===== config.mk =====
export PLATFORM = ihp-sg13g2
export DESIGN_NAME = force_integrator
export DESIGN_NICKNAME = d
export VERILOG_FILES = /design/src/rtl/force_integrator.sv
export SDC_FILE = /design/constraint.sdc
export NUM_CORES = 1
export LEC_CHECK = 0
export ABC_CLOCK_PERIOD_IN_PS = 2300
export BUFFER_PORTS_ARGS = -buffer_cell sg13g2_buf_2
export CORE_UTILIZATION = 56
export DETAILED_ROUTE_END_ITERATION = 10
export PLACE_DENSITY = 0.75
export SYNTH_ARGS = -nofsm -noshare
export SYNTH_HDL_FRONTEND = slang
export SYNTH_SLANG_ARGS = --single-unit

===== constraint.sdc =====
create_clock -name clk_in -period 2.3 [get_ports clk_in]
set_input_delay 0.115 -clock clk_in [delete_from_list [all_inputs] [get_ports clk_in]]
set_output_delay 0.115 -clock clk_in [all_outputs]
set_load 0.005 [all_outputs]

===== src/rtl/force_integrator.sv =====
// force_integrator
//
// Per-node integration stage for one point mass of the soft-body car.
// Spring force contributions are summed into saturating accumulators while
// idle. A step command then runs a semi-implicit Euler update: gravity is
// added to the y sum, velocity is updated from the force sum, position is
// updated from the new velocity, and finally the node is clamped to the
// floor with a damped bounce.
//
// Ports:
//   clk_in, rst_in          clock, asynchronous active-high reset
//   init_valid/init_x/_y    load position, zero velocity and accumulators
//   force_valid/force_x/_y  one signed force contribution per cycle
//   step_valid              start one integration step (ignored while busy)
//   pos_x/_y, vel_x/_y      node state, fed back to the spring stages
//   busy                    step in progress
//   result_valid            one-cycle pulse when pos/vel have been updated
//   drop_err                sticky flag: a force arrived while busy
module force_integrator #(
  parameter int POSITION_SIZE = 16,
  parameter int VELOCITY_SIZE = 16,
  parameter int FORCE_SIZE    = 24,
  parameter int DT_SHIFT      = 4,
  parameter int POS_SHIFT     = 4,
  parameter int GRAVITY       = -16,
  parameter int FLOOR_Y       = 0
) (
  input  logic                            clk_in,
  input  logic                            rst_in,
  input  logic                            init_valid,
  input  logic signed [POSITION_SIZE-1:0] init_x,
  input  logic signed [POSITION_SIZE-1:0] init_y,
  input  logic                            force_valid,
  input  logic signed [FORCE_SIZE-1:0]    force_x,
  input  logic signed [FORCE_SIZE-1:0]    force_y,
  input  logic                            step_valid,
  output logic signed [POSITION_SIZE-1:0] pos_x,
  output logic signed [POSITION_SIZE-1:0] pos_y,
  output logic signed [VELOCITY_SIZE-1:0] vel_x,
  output logic signed [VELOCITY_SIZE-1:0] vel_y,
  output logic                            busy,
  output logic                            result_valid,
  output logic                            drop_err
);

  localparam int ACC_SIZE = FORCE_SIZE + 4;
  // Wide enough that no intermediate sum can wrap before it is clamped.
  localparam int WIDE = ACC_SIZE + POSITION_SIZE + VELOCITY_SIZE;

  localparam logic signed [WIDE-1:0] ACC_MAX =
    WIDE'((longint'(1) <<< (ACC_SIZE - 1)) - longint'(1));
  localparam logic signed [WIDE-1:0] ACC_MIN = -ACC_MAX - WIDE'(1);
  localparam logic signed [WIDE-1:0] VEL_MAX =
    WIDE'((longint'(1) <<< (VELOCITY_SIZE - 1)) - longint'(1));
  localparam logic signed [WIDE-1:0] VEL_MIN = -VEL_MAX - WIDE'(1);
  localparam logic signed [WIDE-1:0] POS_MAX =
    WIDE'((longint'(1) <<< (POSITION_SIZE - 1)) - longint'(1));
  localparam logic signed [WIDE-1:0] POS_MIN = -POS_MAX - WIDE'(1);

  typedef enum logic [2:0] {IDLE, GRAV, VEL, POS, FLOOR} state_t;

  state_t                          state_q;
  logic signed [ACC_SIZE-1:0]      accX_q, accY_q;
  logic signed [POSITION_SIZE-1:0] posX_q, posY_q;
  logic signed [VELOCITY_SIZE-1:0] velX_q, velY_q;
  logic                            busy_q, resultValid_q, dropErr_q;

  logic signed [ACC_SIZE-1:0]      accXForce_d, accYForce_d, accYGrav_d;
  logic signed [VELOCITY_SIZE-1:0] velX_d, velY_d, velYBounce_d;
  logic signed [POSITION_SIZE-1:0] posX_d, posY_d;
  logic                            floorHit;

  function automatic logic signed [ACC_SIZE-1:0] satAcc(input logic signed [WIDE-1:0] v);
    logic signed [WIDE-1:0] c;
    c = v;
    if (v > ACC_MAX) c = ACC_MAX;
    else if (v < ACC_MIN) c = ACC_MIN;
    return ACC_SIZE'(c);
  endfunction

  function automatic logic signed [VELOCITY_SIZE-1:0] satVel(input logic signed [WIDE-1:0] v);
    logic signed [WIDE-1:0] c;
    c = v;
    if (v > VEL_MAX) c = VEL_MAX;
    else if (v < VEL_MIN) c = VEL_MIN;
    return VELOCITY_SIZE'(c);
  endfunction

  function automatic logic signed [POSITION_SIZE-1:0] satPos(input logic signed [WIDE-1:0] v);
    logic signed [WIDE-1:0] c;
    c = v;
    if (v > POS_MAX) c = POS_MAX;
    else if (v < POS_MIN) c = POS_MIN;
    return POSITION_SIZE'(c);
  endfunction

  // Candidate values for every arithmetic update. The position update reads
  // the velocity registers, which already hold the new velocity by the time
  // the FSM reaches POS, giving the semi-implicit ordering.
  always_comb begin
    accXForce_d  = satAcc(WIDE'(accX_q) + WIDE'(force_x));
    accYForce_d  = satAcc(WIDE'(accY_q) + WIDE'(force_y));
    accYGrav_d   = satAcc(WIDE'(accY_q) + WIDE'(GRAVITY));
    velX_d       = satVel(WIDE'(velX_q) + WIDE'(accX_q >>> DT_SHIFT));
    velY_d       = satVel(WIDE'(velY_q) + WIDE'(accY_q >>> DT_SHIFT));
    posX_d       = satPos(WIDE'(posX_q) + WIDE'(velX_q >>> POS_SHIFT));
    posY_d       = satPos(WIDE'(posY_q) + WIDE'(velY_q >>> POS_SHIFT));
    velYBounce_d = satVel(-WIDE'(velY_q >>> 1));
    floorHit     = WIDE'(posY_q) < WIDE'(FLOOR_Y);
  end

  // Step sequencer. init_valid overrides whatever the FSM is doing, including
  // a result that would otherwise be reported on this edge.
  always_ff @(posedge clk_in or posedge rst_in) begin
    if (rst_in) begin
      state_q       <= IDLE;
      accX_q        <= '0;
      accY_q        <= '0;
      posX_q        <= '0;
      posY_q        <= '0;
      velX_q        <= '0;
      velY_q        <= '0;
      busy_q        <= 1'b0;
      resultValid_q <= 1'b0;
      dropErr_q     <= 1'b0;
    end else if (init_valid) begin
      state_q       <= IDLE;
      accX_q        <= '0;
      accY_q        <= '0;
      posX_q        <= init_x;
      posY_q        <= init_y;
      velX_q        <= '0;
      velY_q        <= '0;
      busy_q        <= 1'b0;
      resultValid_q <= 1'b0;
      dropErr_q     <= 1'b0;
    end else begin
      resultValid_q <= 1'b0;
      if (force_valid && state_q != IDLE) begin
        dropErr_q <= 1'b1;
      end
      case (state_q)
        IDLE: begin
          if (force_valid) begin
            accX_q <= accXForce_d;
            accY_q <= accYForce_d;
          end
          if (step_valid) begin
            state_q <= GRAV;
            busy_q  <= 1'b1;
          end
        end
        GRAV: begin
          accY_q  <= accYGrav_d;
          state_q <= VEL;
        end
        VEL: begin
          velX_q  <= velX_d;
          velY_q  <= velY_d;
          state_q <= POS;
        end
        POS: begin
          posX_q  <= posX_d;
          posY_q  <= posY_d;
          state_q <= FLOOR;
        end
        FLOOR: begin
          // Below the floor: snap to it and bounce back at half speed.
          if (floorHit) begin
            posY_q <= POSITION_SIZE'(FLOOR_Y);
            velY_q <= velYBounce_d;
          end
          accX_q        <= '0;
          accY_q        <= '0;
          resultValid_q <= 1'b1;
          busy_q        <= 1'b0;
          state_q       <= IDLE;
        end
        default: begin
          state_q <= IDLE;
          busy_q  <= 1'b0;
        end
      endcase
    end
  end

  assign pos_x        = posX_q;
  assign pos_y        = posY_q;
  assign vel_x        = velX_q;
  assign vel_y        = velY_q;
  assign busy         = busy_q;
  assign result_valid = resultValid_q;
  assign drop_err     = dropErr_q;

endmodule


# ---- Word level (Yosys, flattened, before mapping)
# Cells that the tools add are included.
dict set report totals {
  reg_bits 126
  in_bits 85
  output_inout_bits 67
}
dict set report classes {
  addsub 8
  order_cmp 17
  eq_ne 8
  muxes 42
  reduce_logical 16
}
# op count
set ops {}
lappend ops {{$mux 16} 18}
lappend ops {{$mux 28} 10}
lappend ops {{$gt 29x28->1 const B} 3}
lappend ops {{$lt 29x28->1 const B} 3}
lappend ops {{$pmux 28 s3} 1}
lappend ops {{$pmux 16 s2} 2}
lappend ops {{$gt 60x16->1 const B} 1}
lappend ops {{$lt 60x16->1 const B} 1}
lappend ops {{$neg 15->60} 1}
lappend ops {{$add 28x24->29} 2}
lappend ops {{$pmux 28 s2} 1}
lappend ops {{$add 16x24->25} 2}
lappend ops {{$gt 25x16->1 const B} 2}
lappend ops {{$lt 25x16->1 const B} 2}
lappend ops {{$add 16x12->17} 2}
lappend ops {{$gt 17x16->1 const B} 2}
lappend ops {{$lt 17x16->1 const B} 2}
lappend ops {{$add 28x5->29 const B} 1}
lappend ops {{$lt 16x1->1 const B} 1}
lappend ops {{$pmux 3 s4} 1}
lappend ops {{$reduce_bool 3->1} 4}
lappend ops {{$reduce_and 2->1} 5}
lappend ops {{$ne 3x3->1 const B} 3}
lappend ops {{$eq 3x2->1 const B} 2}
lappend ops {{other kinds (11)} 19}

# ---- Depth between registers and ports, before layout
# Gate-level depths: netlist (run 1).
dict set report logic_depth {
  word_depth 7
  mapped_depth 18
  mapped_depth_nobuf 12
}

# ---- Worst setup path after synthesis (run 1)
# No wires, ideal clock.
dict set report synth_timing {
  path_type {register to register}
  startpoint {reg velY_q[0], in the netlist vel_y[0]}
  endpoint {reg velY_q[10], in the netlist vel_y[10]}
  setup_time_ns 0.123
  t_arrival_ns 1.916
  required_ns 2.177
  setup_slack_ns 0.261
  stages_incl_launch_ff 18
  n_path_buf 5
  synth_period_minus_slack_ns 2.039
  path_cell_list {dfrbpq_1 buf_4 a21o_1 a21oi_2 a22oi_1 buf_4 a221oi_1 buf_2 nor3_1 mux2_1 xnor2_1 or3_1 nor3_2 o21ai_1 buf_4 buf_8 a21oi_1 o21ai_1}
}
dict set report synth_via {
  elab_chain_len 6
}
# item line
set synth_lines {}
lappend synth_lines {{start, declared} 65} ;# logic signed [VELOCITY_SIZE-1:0] velX_q, velY_q;
lappend synth_lines {{start signal, assigned} 159} ;# velY_q <= velY_d;
lappend synth_lines {{start signal, assigned} 171} ;# velY_q <= velYBounce_d;
lappend synth_lines {{$add 16x24->25 *} 105} ;# velY_d = satVel(WIDE'(velY_q) + WIDE'(accY_q >>> DT_SHIFT));
lappend synth_lines {{$lt 25x16->1} 85} ;# else if (v < VEL_MIN) c = VEL_MIN;
lappend synth_lines {{$mux 16} 85}
lappend synth_lines {{$mux 16 *} 84} ;# if (v > VEL_MAX) c = VEL_MAX;
lappend synth_lines {{$pmux 16 s2 *} 142} ;# case (state_q)
lappend synth_lines {{$mux 16 *} 126} ;# end else if (init_valid) begin
# Every way passes the cells marked *; elsewhere a longest branch is shown, timed or not.
# A chain may end at the register's enable or synchronous reset.

# ---- Final worst setup path (run 1)
dict set report layout_timing {
  startpoint {reg accY_q[9]}
  endpoint {reg velY_q[7], in the netlist vel_y[7]}
}
dict set report layout_via {
  elab_chain_len 6
}
# item line
set layout_lines {}
lappend layout_lines {{start, declared} 63} ;# logic signed [ACC_SIZE-1:0] accX_q, accY_q;
lappend layout_lines {{start signal, assigned} 146} ;# accY_q <= accYForce_d;
lappend layout_lines {{start signal, assigned} 154} ;# accY_q <= accYGrav_d;
lappend layout_lines {{$add 16x24->25 *} 105}
lappend layout_lines {{$lt 25x16->1} 85}
lappend layout_lines {{$mux 16} 85}
lappend layout_lines {{$mux 16 *} 84}
lappend layout_lines {{$pmux 16 s2 *} 142}
lappend layout_lines {{$mux 16 *} 126}
# Marked as above.

==> metrics.txt, run 1 <==
Slowest cell on crit path=dfrbpq_2; Worst EP arrival=2.63 ns; Clock Latency Late Sink=0.37 ns; antenna violations before repair=0; Hold Fails Final Rpt=0; Top FF cell, synth=dfrbpq_1; Core Region=0.0441 mm²; Setup WS post-layout=-0.0792 ns; Placer Congestion=0.504; worst path required time=2.55 ns; Yosys reg bits=126; FF-to-FF setup slack=-0.08 ns; worst r2r path cells=25; worst vdd ir=16.9 mV; Post-route DRC=0; diode count=0; number of max-cap violations=0; failing checks=fanout limit, setup timing; post-DR wirelength/cell=24.8 µm; CP startpoint kind=flop; Post-Syn Nets=2114; area of placed instances=0.0253 mm²; post-synthesis compound-gate area fraction=24.0%; Synth-to-Final Area Change=10.4%; Initial Utilization=57.4%; dpl cells=2122; First-pass DRT Iterations=5; Simple-Gate Fraction of Synth Area=24.7%; FF-to-FF End=vel_y[7]; Slew @ Worst Pin=0.450 ns; Hold Startpoint=force_x[23]; GR Overflow Total=0; DIE AREA=0.0613 mm²; Mean Syn Cell Area=12.5 µm²; Worst setup EP type=flop; WL Metal4=2960 µm; first-pass GRT wire length=86300 µm; Layout Cells excl Fill=2251; Max-Slew Margin vs Limit=82.1%; CTS root buffer=buf_8; Most Frequent Cell on Critical Path=buf_1; cells after synthesis=2029; mapped cell area=0.0253 mm²; family with the most delay on the worst path=buffers and inverters; power per standard cell area=476 mW/mm²; outcome=finished, violations left; CTS Buf Count=49; share of cells above drive strength 1=13.9%; fin crit share=103%; Worst Clk Skew=0.0125 ns; DR vias/cell=6.44; Hold Path Class=in -> reg; design area=0.0279 mm²; FMAX=0.420 GHz; Seq/Total Area, Yosys=24.4%; vias=14503; H-tree Lvls=5; Tmin final=2.38 ns; Static Leak=1190 nW; WL final=55900 µm; Die H=248 µm; vias in the first global route=13629; largest net degree at the start of global routing=17; clock sinks=126; setup tns final=-0.198 ns; DRT iter0 DRCs=1059; post-layout util=63.3%; Max Slew Vio Count=0; Ys Warns=1; max-fanout violation count=1; FF-to-FF Start=accY_q[9]; worst path bufs/invs=19; CTS tree=built; I/O Buffers=151; # Taps=0; post-DP HPWL=43700 µm; final setup fails=12; clock-pin slew on the worst setup and hold paths=0.03 ns; XOR/XNOR share of the synthesized area=11.9%; hold path endpoint=accX_q[26]; RSZ-0062 raised after global routing=yes; Critical Path Max Stage Delay=0.20 ns; Bufs on Longest Clock Path=3; post-synthesis mux area share=1.15%; largest family of logic cells by synthesized area=simple AND/OR/NAND/NOR gates; num rows=55; Min Hold Slack=0.0406 ns; Global Route Usage Sum=11.5%; unique cell type count in the Yosys netlist=37; Metal3 Wirelength=25700 µm; Final Net Count=2336; WS Path Type=reg -> reg; hold depth=4; post-route ant nets=0; CP max FO=6; die width=248 µm; I/O pin count=152; Metal2 wire length=27200 µm
==> through the flow <==
| step | setup slack, ns | power [W] |
|---|---|---|
| 3_5_place_dp | 0.00835 | 0.00996 |
| 3_3_place_gp | 0.0940 | 0.00979 |
| 6_report | -0.0792 | 0.0133 |
| 2_1_floorplan | 0.261 | 0.00910 |
| 5_1_grt | -0.168 | 0.0141 |
| 4_1_cts | 0.0421 | 0.0130 |
==> synthesized netlist by cell type, drive strengths merged (32+ instances only) <==
cell type  instances  share of area (%)
nor2             183                5.3
nand2            191                5.5
nand2b            32                1.1
a21o              38                1.9
nand3             53                1.9
dfrbpq           126                 24
xor2              59                3.4
buf              291                 12
or2               37                1.3
and2              42                1.5
xnor2            148                8.5
nor3              59                2.3
inv               71                1.5
a21oi            176                6.7
a22oi             67                2.9
a221oi            43                2.5
o21ai            280                 10
==> routing by layer <==
layer,track usage [%],vias to the layer above,share of wire [%]
Metal1,-,7366,-
Metal2,27.5,6570,49
Metal3,19.2,555,46
Metal4,0.255,12,5.3
Metal5,0,-,0.15
==> cell type report <==
class,instances,area (µm²)
repair buffers,462,4120
clock buffers,49,1500
clock inverters,2,10.9
flip-flops and latches,126,6190
fillers,2335,16200
inverters,71,390
multi-input cells,1541,15700
==> placed cells by master, fill, tap and decap left out, types with 19 or more instances in the layout <==
cell type,count
inv_1,71
nand2_1,185
a21oi_1,148
o21ai_1,280
a21oi_2,28
nor2b_1,23
a22oi_1,67
nor3_1,52
nand3_1,53
nand2b_1,32
nor2_1,176
a21o_1,36
a221oi_1,43
xnor2_1,148
or2_1,37
and3_1,19
buf_2,180
buf_1,234
xor2_1,59
dfrbpq_1,116
and2_1,42
dlygate4sd3_1,35
buf_8,36
==> logic make-up (layout without fill, tap and decap cells) <==
kind of cell / count (synthesis) / in the layout
flip-flops: 126 / 126
AO/OA/AOI/OAI: 604 / 604
AND/OR/NAND/NOR: 715 / 715
multiplexers: 15 / 15
XOR/XNOR: 207 / 207
buffers and inverters: 362 / 584
==> power breakdown <==
part / switching, W / internal (W)
sequential: 0.000593 / 0.00383
combinational: 0.00332 / 0.00263
clock: 0.000868 / 0.00206
==> how the worst max path moves through the flow <==
stage | from | end | slack (ns) | cells past startpoint
2_1_floorplan | vel_y[0] | vel_y[10] | 0.26 | 17
3_3_place_gp | accY_q[8] | accY_q[26] | 0.09 | 14
3_5_place_dp | accY_q[8] | accY_q[26] | 0.008 | 15
4_1_cts | vel_x[5] | vel_x[11] | 0.04 | 14
5_1_grt | vel_y[4] | vel_y[8] | -0.17 | 13
6_report | accY_q[9] | vel_y[7] | -0.08 | 25
==> flip-flops by register name (all words and copies together), names as in the netlist, 3 cells and up <==
| register | cells |
|---|---|
| vel_y | 16 |
| pos_x | 16 |
| accX_q | 28 |
| pos_y | 16 |
| state_q | 3 |
| vel_x | 16 |
| accY_q | 28 |
==> worst register-to-register path, stage delays in order, from the launching register on <==
cell      delay, ns
dfrbpq_2       0.20
buf_1          0.08
buf_1          0.07
buf_1          0.07
buf_1          0.08
buf_1          0.08
buf_1          0.07
buf_1          0.07
buf_1          0.08
buf_1          0.09
buf_1          0.07
buf_1          0.08
buf_1          0.07
buf_1          0.07
buf_1          0.08
buf_1          0.08
buf_1          0.07
buf_1          0.06
buf_1          0.08
buf_1          0.11
a22oi_1        0.10
nand2_1        0.07
o21ai_1        0.14
xnor2_1        0.14
a21oi_2        0.08
o21ai_1        0.07
==> timing repair <==
item	CTS	global route
hold endpoints to repair	36	0
setup buffers	0	43
pin swaps	0	32
resized for setup	2	53
hold buffers	35	0
setup endpoints to repair	1	103
(Power assumes the default switching activity.)
==> run 2: changes to the inputs <==
--- a/config.mk
+++ b/config.mk
@@ -10,6 +10,7 @@
 export CORE_UTILIZATION = 56
 export DETAILED_ROUTE_END_ITERATION = 10
 export PLACE_DENSITY = 0.75
+export RECOVER_POWER = 50
 export SYNTH_ARGS = -nofsm -noshare
 export SYNTH_HDL_FRONTEND = slang
 export SYNTH_SLANG_ARGS = --single-unit
==> metrics.txt, run 2 (synthesized netlist as in run 1, its figures left out) <==
outcome=finished, violations left; failing checks=fanout limit, setup timing; antenna violations before repair=0; CTS Buf Count=49; share of cells above drive strength 1=11.5%; WL final=55700 µm; worst vdd ir=16.9 mV; H-tree Lvls=5; Tmin final=2.39 ns; most frequent cells in the layout=287 x buf_1, 280 x o21ai_1, 185 x nand2_1; commonest non-fill, non-tap cell in the layout=buf_1; die width=248 µm; Bufs on Longest Clock Path=3; RSZ-0062 raised after global routing=yes; Hold Fails Final Rpt=0; Slew @ Worst Pin=0.434 ns; clock-pin slew on the worst setup and hold paths=0.03 ns; largest net degree at the start of global routing=17; vias in the first global route=13629; post-DP HPWL=43700 µm; GR Overflow Total=0; FILL cells=2372; I/O Buffers=151; post-DR wirelength/cell=24.7 µm; num rows=55; CTS root buffer=buf_8; Clock Latency Late Sink=0.37 ns; Max-Slew Margin vs Limit=82.7%; post-layout util=63.1%; Initial Utilization=57.4%; total power draw=0.0132 W; Global Route Usage Sum=11.5%; max-fanout violation count=1; FMAX=0.418 GHz; WS Path Type=reg -> reg; Setup WS post-layout=-0.0907 ns; area occupied by multi-input gates=0.0157 mm²; setup tns final=-0.214 ns; biggest regs=accX_q: 28 flops, accY_q: 28 flops; DRT iter0 DRCs=1086; First-pass DRT Iterations=5; DR vias/cell=6.43; CP max FO=6; number of max-cap violations=0; CP startpoint kind=flop; Worst setup EP type=flop; I/O pin count=152; post-route ant nets=0; Worst Clk Skew=0.0125 ns; Worst EP arrival=2.64 ns; diode count=0; Static Leak=1180 nW; fin crit share=104%; first-pass GRT wire length=86300 µm; power per standard cell area=476 mW/mm²; worst path required time=2.55 ns; clock sinks=126; Sequential cell area=0.00619 mm²; CTS tree=built; DIE AREA=0.0613 mm²; # Taps=0; Die H=248 µm; Placer Congestion=0.504; Core Region=0.0441 mm²; vias=14473; Max Slew Vio Count=0; final setup fails=13; Post-route DRC=0; Hold Path Class=in -> reg; dpl cells=2122; Final Net Count=2336; Layout Cells excl Fill=2251; Synth-to-Final Area Change=9.96%; Min Hold Slack=0.0417 ns
run 2: final cells by class:
class	count	area share [%]
clock buffer	49	5.40
multi-input combinational	1541	56.5
clock inverter	2	0.0391
sequential	126	22.2
timing repair buffer	462	14.5
inverter	71	1.40
run 2: path summary, 6_finish.rpt:
kind                              from         end  slack [ns]  depth (start not counted)
max                          accY_q[9]    vel_y[7]       -0.09                         25
max reg2reg                  accY_q[9]    vel_y[7]       -0.09                         25
max in group asynchronous       rst_in    pos_y[6]        1.08                          6
min in group asynchronous       rst_in    drop_err        0.52                          3
min reg2reg                   drop_err    drop_err        0.30                          2
min                        force_x[23]  accX_q[26]        0.04                          4
run 2: stage by stage:
stage                     setup WS (ns)  instance area (µm²)
final                           -0.0907                27800
after global routing             -0.168                27800
after CTS                        0.0421                27400
after detailed placement        0.00835                25300
after global placement           0.0940                25300
after floorplan                   0.261                25300
run 2: timing repair:
action / CTS / global route
setup buffers: 0 / 43
hold buffers: 35 / 0
setup endpoints to repair: 1 / 103
endpoints found under the hold margin: 36 / 0
pin swaps: 0 / 32
resized for setup: 2 / 53
run 2: power breakdown:
part	internal [W]	switching (W)
clock network	0.00206	0.000860
logic	0.00258	0.00332
registers	0.00383	0.000589
run 2: metal layers:
metal | global-route usage [%] | vias to the layer above | routed length (µm)
Metal2 | 27.5 | 6560 | 27000
Metal5 | 0 | - | 72
Metal1 | - | 7369 | -
Metal3 | 19.2 | 536 | 25600
Metal4 | 0.255 | 8 | 3010
run 2: critical path, stage by stage, from the launching register on:
cell and delay (ns):
dfrbpq_2 0.21, buf_1 0.08, buf_1 0.07, buf_1 0.07, buf_1 0.08, buf_1 0.08, buf_1 0.07, buf_1 0.07
buf_1 0.08, buf_1 0.09, buf_1 0.07, buf_1 0.08, buf_1 0.07, buf_1 0.07, buf_1 0.07, buf_1 0.08
buf_1 0.07, buf_1 0.06, buf_1 0.08, buf_1 0.11, a22oi_1 0.10, nand2_1 0.07, o21ai_1 0.14, xnor2_1 0.14
a21oi_2 0.08, o21ai_1 0.07
